File: config.mk
export PLATFORM = asap7
export DESIGN_NAME = hazard_ctrl
export DESIGN_NICKNAME = d
export VERILOG_FILES = /design/src/rtl/hazard_ctrl.sv
export SDC_FILE = /design/constraint.sdc
export NUM_CORES = 1
export LEC_CHECK = 0
export BUFFER_PORTS_ARGS = -buffer_cell BUFx3_ASAP7_75t_R
export CAP_MARGIN = 20
export CELL_PAD_IN_SITES_DETAIL_PLACEMENT = 1
export CELL_PAD_IN_SITES_GLOBAL_PLACEMENT = 1
export CORE_ASPECT_RATIO = 2
export CORE_MARGIN = 2
export CORE_UTILIZATION = 42
export CORNER = BC
export DETAILED_ROUTE_END_ITERATION = 12
export PLACE_DENSITY = 0.89
export SLEW_MARGIN = 20
export SYNTH_ARGS = -nofsm -noshare
export SYNTH_HDL_FRONTEND = slang
export SYNTH_SLANG_ARGS = --single-unit
export TNS_END_PERCENT = 10
File: constraint.sdc
# times in ps, capacitances in fF
create_clock -name clk -period 280 [get_ports clk]
set_clock_uncertainty 10 [all_clocks]
set_input_delay 42 -clock clk [delete_from_list [all_inputs] [get_ports clk]]
set_output_delay 42 -clock clk [all_outputs]
set_load 10 [all_outputs]
File: src/rtl/hazard_ctrl.sv
// hazard_ctrl: stall / flush / forwarding control for the five-stage RV32I core.
// Tracks destination registers of the EX, MEM and WB instructions and sequences
// the IF/ID flush after a redirect resolved in decode.
// Optional feature macro: HAZARD_FWD_EN (defined = operand forwarding enabled;
// undefined = no forwarding, every register dependency stalls until retired).
module hazard_ctrl #(
  parameter int unsigned FLUSH_CYCLES = 1
) (
  input  logic       clk,
  input  logic       rst,
  input  logic       id_valid,
  input  logic [4:0] id_rs1,
  input  logic [4:0] id_rs2,
  input  logic       id_use_rs1,
  input  logic       id_use_rs2,
  input  logic [4:0] id_rd,
  input  logic       id_reg_write,
  input  logic       id_load,
  input  logic       id_redirect,
  output logic       pc_en,
  output logic       ifid_en,
  output logic       ifid_flush,
  output logic       idex_bubble,
  output logic [1:0] fwd_a,
  output logic [1:0] fwd_b
);

  typedef enum logic {RUN, FLUSH} state_t;

  // Remaining FLUSH-state cycles after the redirect cycle itself, minus one.
  localparam logic [1:0] CNT_INIT = (FLUSH_CYCLES > 1) ? 2'(FLUSH_CYCLES - 2) : 2'd0;

  state_t     state, state_nx;
  logic [1:0] cnt, cnt_nx;

  // Scoreboard: valid here already means "valid and writes rd".
  logic       ex_v, mem_v, wb_v;
  logic [4:0] ex_rd, mem_rd, wb_rd;
  logic       ex_ld;

  logic src_ex, src_mem, src_wb;
  logic a_ex, a_mem, a_wb, b_ex, b_mem, b_wb;
  logic ld_stall, stall;
  logic [1:0] fa, fb;

  assign src_ex  = ex_v  && (ex_rd  != '0);
  assign src_mem = mem_v && (mem_rd != '0);
  assign src_wb  = wb_v  && (wb_rd  != '0);

  assign a_ex  = id_use_rs1 && src_ex  && (ex_rd  == id_rs1);
  assign a_mem = id_use_rs1 && src_mem && (mem_rd == id_rs1);
  assign a_wb  = id_use_rs1 && src_wb  && (wb_rd  == id_rs1);
  assign b_ex  = id_use_rs2 && src_ex  && (ex_rd  == id_rs2);
  assign b_mem = id_use_rs2 && src_mem && (mem_rd == id_rs2);
  assign b_wb  = id_use_rs2 && src_wb  && (wb_rd  == id_rs2);

  assign ld_stall = (a_ex || b_ex) && ex_ld;

  // Stall condition and forwarding selects (youngest matching entry wins).
  always_comb begin
    fa = 2'b00;
    fb = 2'b00;
`ifdef HAZARD_FWD_EN
    stall = ld_stall;
    if (a_ex && !ex_ld) fa = 2'b01;
    else if (a_mem)     fa = 2'b10;
    else if (a_wb)      fa = 2'b11;
    if (b_ex && !ex_ld) fb = 2'b01;
    else if (b_mem)     fb = 2'b10;
    else if (b_wb)      fb = 2'b11;
`else
    // Without forwarding any match stalls; the load term is a subset of it.
    stall = ld_stall || a_ex || a_mem || a_wb || b_ex || b_mem || b_wb;
`endif
  end

  // Pipeline control outputs and FSM next state.
  always_comb begin
    pc_en       = 1'b1;
    ifid_en     = 1'b1;
    ifid_flush  = 1'b0;
    idex_bubble = 1'b0;
    fwd_a       = 2'b00;
    fwd_b       = 2'b00;
    state_nx    = state;
    cnt_nx      = cnt;
    if (!rst) begin
      fwd_a = fa;
      fwd_b = fb;
      case (state)
        RUN: begin
          if (stall) begin
            // Redirect is ignored here; decode re-resolves it next cycle.
            pc_en       = 1'b0;
            ifid_en     = 1'b0;
            idex_bubble = 1'b1;
          end else if (id_redirect) begin
            ifid_flush = 1'b1;
            if (FLUSH_CYCLES > 1) begin
              state_nx = FLUSH;
              cnt_nx   = CNT_INIT;
            end
          end
        end
        FLUSH: begin
          ifid_flush  = 1'b1;
          idex_bubble = 1'b1;
          if (cnt == '0) state_nx = RUN;
          else           cnt_nx   = cnt - 2'd1;
        end
        default: state_nx = RUN;
      endcase
    end
  end

  // State register and scoreboard shift EX -> MEM -> WB.
  always_ff @(posedge clk) begin
    if (rst) begin
      state  <= RUN;
      cnt    <= '0;
      ex_v   <= 1'b0;
      mem_v  <= 1'b0;
      wb_v   <= 1'b0;
      ex_rd  <= '0;
      mem_rd <= '0;
      wb_rd  <= '0;
      ex_ld  <= 1'b0;
    end else begin
      state  <= state_nx;
      cnt    <= cnt_nx;
      wb_v   <= mem_v;
      wb_rd  <= mem_rd;
      mem_v  <= ex_v;
      mem_rd <= ex_rd;
      ex_v   <= id_valid && !idex_bubble && id_reg_write;
      ex_rd  <= id_rd;
      ex_ld  <= id_load;
    end
  end

endmodule

==> metrics, run 1 <==
M3 routed WL=215 um; CTS max path bufs=2; register bit total from synthesis=21; Worst setup EP type=output pin; WL M2=88 um; Net Sw Frac=0.265; final WL=367 um; 1st-pass router iterations=3; vias in the first global route=1180; CTS Buf Count=3; drc violations=0; total grt overflow=0; DRT iter0 DRCs=26; Clk pin slew, worst setup/hold paths=24 ps; Synth area leaders=DFFHQNx1, XNOR2x2, XOR2x2; Fill cells=271; area of the die=109 sq um; CP Class=reg -> out; max-cap viol count=0; Period Utilization, post-route=1.05; area fraction in and, or, nand and nor cells after synthesis=0.227; final layout net count=167; M4 WL=27 um; hold violation total from the final report=0; DR WL/cell=1.77 um; global placer's final weighted congestion=0.538; Hold EP=ex_rd[1]; max-slew violation count=0; TritonCTS clock tree=done; syn avg cell area=0.145 sq um; Ys Warns=1; sequential share of the synthesized area=0.366; CP required=228 ps; final worst slack=-13.0 ps; XOR/XNOR Fraction of Synth Area=0.294; top-count cell post-synth=DFFHQNx1; Final Non-Filler Cells=207; Max-slew headroom=0.820; critical path fanouts, max=4; dpl ws=19.3 ps; Max IR drop VDD=2110 uV; fmax=3.41 GHz; Max Used Layer=M5; Skew-Pair Late Insertion Delay=34 ps; post-synth top area share=0.366; Internal=168 uW; status=complete, but fails checks; setup slack, reg-to-reg=93 ps; first-pass GRT wire length=564 um; Area Overhead vs Synth=27.0%; placed instance count=199; Min-Delay Path Class=in -> reg; adder-cell share of the synthesized area=0; failing checks=negative setup slack; share of post-route cells with drive strength above 1=0.510; antenna cells=0; WP data arrival=241 ps; Hold Crit Start=id_rd[1]; Worst R2R Start=mem_rd[3]; post-DP HPWL=320 um; Final ANT Viol Nets=0; slowest stage delay, CP=51 ps; row cnt=32; Compound-Gate Fraction of Synth Area=0.0602; worst path cell trace=XNOR2x2 -> OR5x1 -> OR4x1 -> OA211x2 -> AO21x2 -> BUFx6f; H-tree depth=1; RSZ-0062 raised after global routing=yes; P_leak=14.4 nW; post-synth top area cell=DFFHQNx1; post-route setup TNS=-41.0 ps; Post-Synthesis Cells=115; clock tree sinks=21; Ports=31; Hold Crit Depth=2; sequential share of power=0.530; endpoints failing setup=4; Die Width=8.46 um; clock power share=0.229; worst hold slack=6.04 ps; Worst Max-Slew Pin Slew=57.7 ps; most common flop cell mapped by yosys=DFFHQNx1; Sw Pwr=60.5 uW; initial core utilization=0.443; pin count of the biggest net entering global routing=15; min Tclk post-route=293 ps; overall routing resource usage=0.0426; FF-to-FF path depth=5; PortBufs=25; Power Total=229 uW; CTS hold repair buffers=0; Netlist cell types=21; DR vias/cell=4.99; asr flop ratio synth=0; Gate power share=0.241; PwrDens=10800 mW/mm^2; largest family of logic cells by synthesized area=XOR/XNOR gates; Post-Syn Area=16.7 sq um; DR vias=1033; startpoint types=flip-flop; DIE HEIGHT=12.9 um; worst r2r dst=ex_v; Post-synth top cells=DFFHQNx1, XNOR2x2, NOR2x1, AND2x2, XOR2x2; slowest CP cell=DFFHQNx1; Root Buffer=BUFx2; core area=37.8 sq um
[critical path, delay by kind of cell (launching register included)]
| kind | cells | cell delay, ps |
|---|---|---|
| xor gates and xnor gates | 1 | 29 |
| DFF | 1 | 51 |
| and+or+nand+nor | 2 | 52 |
| buffers and inverters | 1 | 17 |
| AOI/OAI and AO/OA | 2 | 54 |
[worst max-delay path by stage]
stage                    from         end  slack [ps]
floorplan           mem_rd[3]       pc_en          11
global placement    id_rs1[0]  ifid_flush          21
detailed placement  id_rs1[0]  ifid_flush          19
CTS                 mem_rd[3]  ifid_flush         -14
global route        mem_rd[3]  ifid_flush         -19
finish              mem_rd[3]     ifid_en         -13
[timing repair]
action	in CTS	in global routing
pin swaps	4	5
setup endpoints to repair	4	4
hold endpoints to repair	0	0
setup buffers	3	1
resized for setup	10	0
[state kept, by name (all words and copies together) (netlist names)]
signal	cells
ex_rd	5
state	1
wb_v	1
ex_v	1
mem_v	1
mem_rd	5
wb_rd	5
cnt	2
[through the flow]
stage	area, sq um	utilization
floorplan	16.9	-
global placement	20.3	0.538
detailed placement	20.3	0.538
CTS	21.2	0.560
global route	21.2	0.562
finish	21.2	0.562
[layout make-up]
type | instances | area [sq um] | area share
multi-input combinational | 79 | 9.72 | 0.458
sequential | 21 | 6.15 | 0.290
timing repair buffer | 29 | 2.77 | 0.130
tap | 64 | 1.87 | 0.0879
clock buffer | 4 | 0.292 | 0.0137
inverter | 6 | 0.262 | 0.0124
tie | 4 | 0.175 | 0.00824
[logic make-up after synthesis]
group,count (synthesis)
other,1
AND/OR/NAND/NOR,40
XOR/XNOR,30
flip-flops,21
AO/OA/AOI/OAI,9
buffers and inverters,14
[metal layers]
| layer | global-route usage | up-vias |
|---|---|---|
| M7 | 0 | - |
| M6 | 0 | 0 |
| M5 | 0.0290 | 0 |
| M4 | 0.0177 | 27 |
| M3 | 0.103 | 54 |
| M2 | 0.0550 | 530 |
| M1 | - | 422 |
[cell usage in the layout (no fill, tap or decap), drive strengths merged]
| master | instances |
|---|---|
| AOI21 | 1 |
| OA21 | 1 |
| AOI22 | 1 |
| AND5 | 2 |
| OR4 | 4 |
| AND2 | 10 |
| OR5 | 4 |
| NAND2 | 1 |
| OA211 | 3 |
| BUF | 33 |
| XOR2 | 10 |
| XNOR2 | 20 |
| AO21 | 2 |
| DFFHQN | 21 |
| AND4 | 4 |
| AO32 | 1 |
| TIELO | 4 |
| AND3 | 3 |
| INV | 6 |
| NOR2 | 12 |
[power groups by stage]
stage / clock, mW / combinational [mW] / sequential, mW
after floorplan: 0 / 0.0403 / 0.125
after global placement: 0 / 0.0525 / 0.126
after detailed placement: 0 / 0.0534 / 0.126
after CTS: 0.0531 / 0.0550 / 0.121
after global routing: 0.0566 / 0.0569 / 0.122
final: 0.0523 / 0.0552 / 0.121
Power figures use the tool's default switching activity.
==> run 2: changes to the inputs <==
- CELL_PAD_IN_SITES_DETAIL_PLACEMENT: 1 -> default
- CELL_PAD_IN_SITES_GLOBAL_PLACEMENT: 1 -> default
- CORE_ASPECT_RATIO: 2 -> default
- CORE_UTILIZATION: 42 -> 53
- REMOVE_ABC_BUFFERS: default -> 1
==> run 2 against run 1 <==
  * The run still ends with negative setup slack unresolved
  * Core utilization rose by 12 points
  * Maximum frequency fell by 0.57%
  * Wire length fell by 15%
  * Worst setup slack got worse by 1.7 ps
  * Global-route usage barely moved
  * Highest routed layer unchanged
==> metrics, run 2 (synthesis results as in run 1) <==
Fill cells=159; Hold Crit Start=id_rd[2]; Root Buffer=BUFx2; top flop regs=ex_rd (5), mem_rd (5), wb_rd (5); endpoints failing setup=4; first-pass GRT wire length=487 um; final worst slack=-14.7 ps; Ports=31; CP required=228 ps; DR WL/cell=1.74 um; PortBufs=25; antenna cells=0; fin util=0.679; H-tree depth=1; Area Overhead vs Synth=21.9%; setup slack, reg-to-reg=93 ps; final WL=311 um; critical path launch point=mem_rd[1]; TritonCTS clock tree=done; failing checks=negative setup slack; 1st-pass router iterations=3; Die Width=9.62 um; Max IR drop VDD=7090 uV; Period Utilization, post-route=1.05; most frequent cells in the layout=BUFx3, DFFHQNx1, XNOR2x2, NOR2x1; total grt overflow=0; area of the die=92.5 sq um; CP Class=reg -> out; Worst setup EP type=output pin; hold violation total from the final report=0; max-slew violation count=0; max-cap viol count=0; post-DP HPWL=270 um; most common cell after layout, fill and taps aside=BUFx3; DRT iter0 DRCs=23; vias in the first global route=1038; Worst Max-Slew Pin Slew=56.7 ps; share of post-route cells with drive strength above 1=0.511; Min-Delay Path Class=in -> reg; critical path fanouts, max=4; P_leak=14.2 nW; status=complete, but fails checks; Skew-Pair Late Insertion Delay=35 ps; placed instance count=175; core area=30.0 sq um; DR vias/cell=5.86; Final Non-Filler Cells=179; DR vias=1049; Max-slew headroom=0.823; drc violations=0; global placer's final weighted congestion=0.515; fmax=3.39 GHz; Final ANT Viol Nets=0; DIE HEIGHT=9.62 um; Worst R2R Start=mem_rd[1]; CTS Buf Count=3; PwrDens=12200 mW/mm^2; WP data arrival=243 ps; startpoint types=flip-flop; Clk pin slew, worst setup/hold paths=27 ps; row cnt=20; initial core utilization=0.557; pin count of the biggest net entering global routing=15; CTS max path bufs=2; clock tree sinks=21; min Tclk post-route=295 ps; final layout net count=163; overall routing resource usage=0.0421; RSZ-0062 raised after global routing=yes
==> run 2: changes by cell type in the layout (fill, tap and decap cells not counted) <==
cell	previous run	this run
DFFHQNx2	2	4
BUFx3	25	21
BUFx12	0	1
BUFx2	4	3
DFFHQNx1	19	17
==> run 2: layer usage <==
layer / GRT usage / vias to the layer above / routed length [um]
M7: 0 / - / 0
M6: 0 / 0 / 0
M5: 0.0187 / 0 / 17
M4: 0.0279 / 15 / 44
M3: 0.0791 / 66 / 138
M2: 0.0816 / 554 / 111
M1: - / 414 / -
==> run 2: final cells by class <==
type	instances	area [sq um]	share of cell area
tie cells	4	0.175	0.00858
well taps	40	1.17	0.0572
multi-input cells	79	9.72	0.477
inverters	6	0.262	0.0129
flip-flops and latches	21	6.18	0.303
repair buffers	25	2.42	0.119
clock buffers	4	0.452	0.0222
==> run 2: path summary, 6_finish.rpt <==
kind / depth (start not counted) / to
setup / recovery: 6 / ifid_flush
hold / removal: 2 / ex_rd[2]
setup reg to reg: 5 / ex_v
hold reg to reg: 1 / mem_v
==> run 2: repair_timing <==
| item | 4_1_cts | 5_1_grt |
|---|---|---|
| setup endpoints to repair | 4 | 4 |
| pin swaps | 3 | 4 |
| gates resized for setup | 10 | 3 |
| hold buffers | 0 | 0 |
| setup buffers | 0 | 0 |
==> run 2: per-stage QoR <==
stage                     setup slack [ps]  total power [mW]  TNS (ps)  hold slack [ps]  instance area [sq um]
after floorplan                       12.9             0.161         0             22.7                   16.3
after global placement                21.4             0.177         0             23.4                   19.6
after detailed placement              20.9             0.178         0             24.0                   19.6
after CTS                            -14.1             0.248     -43.6             4.45                   20.3
after global routing                 -18.4             0.254     -60.8             3.07                   20.4
final                                -14.7             0.249     -46.3             4.65                   20.4
==> run 2: worst max-delay path: stages, from the launching register on <==
cell,delay [ps]
DFFHQNx2,54
XNOR2x1,19
OR5x1,33
OR4x1,26
OA211x2,32
AO32x1,24
BUFx6f,17
==> run 2: report_power, final <==
| part | switching [mW] | leakage, nW | internal, mW |
|---|---|---|---|
| Sequential | 0.00547 | 3.59 | 0.116 |
| Clock | 0.0352 | 0.359 | 0.0387 |
| Combinational | 0.0212 | 10.3 | 0.0324 |
| Total | 0.0618 | 14.2 | 0.187 |
==> run 3: changes to the inputs <==
- BUFFER_PORTS_ARGS: -buffer_cell BUFx3_ASAP7_75t_R -> default
- CORE_UTILIZATION: 53 -> 61
- DONT_BUFFER_PORTS: default -> 1
- PLACE_DENSITY: 0.89 -> 0.88
==> run 3 against run 2 <==
  * The run still ends with negative setup slack unresolved
  * Final cell count shrank 11%
  * Total power shrank 4.3%
  * Clock power grew 0.5%
  * Hold slack lost 0.93 ps
  * Wire length shrank 1.6%
  * Register-to-register slack gained 3 ps
  * Clock-buffer cell count is the same
  * Combinational power shrank 21%
  * Sequential power is essentially flat
  * First-iteration DRC count shrank 74%
  * Critical path type unchanged
  * Critical endpoint is now ifid_en
  * Largest cell class unchanged
  * Largest power group unchanged
  * Highest routed layer unchanged
==> metrics, run 3 (synthesis results as in run 1) <==
Sw Pwr=56.9 uW; DR vias/cell=6.28; Die Width=9.24 um; CTS Buf Count=3; total grt overflow=0; Clk pin slew, worst setup/hold paths=27 ps; Ports=31; endpoints failing setup=4; failing checks=negative setup slack; PwrDens=12700 mW/mm^2; max-slew violation count=0; Final ANT Viol Nets=0; CP Buf/Inv Count=1; Worst setup EP type=output pin; final WL=306 um; Worst R2R Start=mem_rd[1]; Worst Max-Slew Pin Slew=69.1 ps; Max IR drop VDD=6120 uV; status=complete, but fails checks; pin count of the biggest net entering global routing=13; Hold Crit Depth=2; FF-to-FF path depth=5; WP data arrival=240 ps; Hold Crit Start=id_valid; Hold EP=ex_v; PortBufs=0; Skew-Pair Late Insertion Delay=35 ps; register area=6.18 sq um; critical path fanouts, max=4; overall routing resource usage=0.0422; initial core utilization=0.671; max-cap viol count=0; global placer's final weighted congestion=0.520; hold violation total from the final report=0; top flop regs=ex_rd (5), mem_rd (5), wb_rd (5); CTS max path bufs=2; Min-Delay Path Class=in -> reg; P_leak=12.8 nW; RSZ-0062 raised after global routing=yes; Root Buffer=BUFx2; 1st-pass router iterations=2; Period Utilization, post-route=1.04; delay-heaviest family, CP=simple AND/OR/NAND/NOR gates; first-pass GRT wire length=459 um; clock tree sinks=21; Max-slew headroom=0.784; row cnt=18; Gate power share=0.179; Area Overhead vs Synth=11.8%; share of post-route cells with drive strength above 1=0.452; Multi-input gate area=9.72 sq um; setup slack, reg-to-reg=96 ps; min Tclk post-route=292 ps; dpl ws=23.4 ps; M3 routed WL=145 um; final worst slack=-11.9 ps; clock power share=0.312; M4 WL=40 um; vias in the first global route=913; sequential share of power=0.509; H-tree depth=1; worst hold slack=3.71 ps; most common cell after layout, fill and taps aside=DFFHQNx1; Net Sw Frac=0.239; final layout net count=148; DIE HEIGHT=9.24 um; drc violations=0; Fill cells=109; core area=24.9 sq um; startpoint types=flip-flop; post-DP HPWL=248 um; WL M2=100 um; worst r2r dst=ex_v; DRT iter0 DRCs=6; worst path cell trace=XNOR2x1 -> OR5x1 -> OR4x1 -> OA211x2 -> AO21x1 -> BUFx6f; DR WL/cell=1.91 um; TritonCTS clock tree=done; Max Used Layer=M5; Internal=181 uW; antenna cells=0; slowest stage delay, CP=53 ps; slowest CP cell=DFFHQNx2; CP required=228 ps; DR vias=1005; most frequent cells in the layout=DFFHQNx1, XNOR2x2, NOR2x1, XOR2x2, AND2x2; fmax=3.43 GHz; area of the die=85.3 sq um; CP Class=reg -> out
-- run 3: cell types whose count changed in the layout (fill, tap and decap cells not counted), sizes merged --
cell,before,now
BUF,29,14
-- run 3: layer usage --
| metal | up-vias | GRT usage |
|---|---|---|
| M7 | - | 0 |
| M6 | 0 | 0 |
| M5 | 0 | 0.0214 |
| M4 | 20 | 0.0286 |
| M3 | 75 | 0.0798 |
| M2 | 526 | 0.0778 |
| M1 | 384 | - |
-- run 3: worst reg2reg max path: stages, from the launching register on --
cell and delay [ps]:
DFFHQNx2 53, XNOR2x1 19, OR5x1 32, OR4x1 26, OA211x2 31, AND3x1 14
-- run 3: area by class of cell --
| type | count | area share |
|---|---|---|
| multi-input combinational | 79 | 0.520 |
| sequential | 21 | 0.331 |
| tap | 36 | 0.0562 |
| timing repair buffer | 10 | 0.0452 |
| clock buffer | 4 | 0.0242 |
| inverter | 6 | 0.0140 |
| tie | 4 | 0.00936 |
-- run 3: power by group through the flow --
stage          clock network [mW]  logic [mW]  registers [mW]
6_report                   0.0743      0.0426           0.121
5_1_grt                    0.0767      0.0438           0.121
4_1_cts                    0.0738      0.0417           0.121
3_5_place_dp                    0      0.0378           0.125
3_3_place_gp                    0      0.0375           0.125
2_1_floorplan                   0      0.0366           0.125
-- run 3: how the worst max path moves through the flow --
stage / from / to / slack [ps] / cells after the start
final: mem_rd[1] / ifid_en / -12 / 6
after detailed placement: wb_rd[4] / ifid_flush / 23 / 5
after global placement: wb_rd[4] / ifid_flush / 25 / 5
after CTS: mem_rd[1] / ifid_en / -11 / 6
after floorplan: mem_rd[3] / ifid_en / 13 / 5
after global routing: mem_rd[1] / ifid_en / -16 / 6
-- run 3: what timing repair did --
item	CTS	global route
gates resized for setup	3	2
endpoints found under the setup margin	4	4
setup buffers	1	2
hold buffers	6	0
pin swaps	4	6
hold endpoints to repair	17	0
-- run 3: metrics by stage --
| stage | cells | utilization | instance area, sq um | power, mW | setup TNS [ps] |
|---|---|---|---|---|---|
| 3_3_place_gp | 147 | 0.701 | 17.5 | 0.163 | 0 |
| 4_1_cts | 158 | 0.742 | 18.5 | 0.236 | -39.5 |
| 2_1_floorplan | 110 | - | 16.3 | 0.161 | 0 |
| 6_report | 160 | 0.750 | 18.7 | 0.238 | -39.8 |
| 3_5_place_dp | 147 | 0.701 | 17.5 | 0.163 | 0 |
| 5_1_grt | 160 | 0.750 | 18.7 | 0.242 | -56.6 |
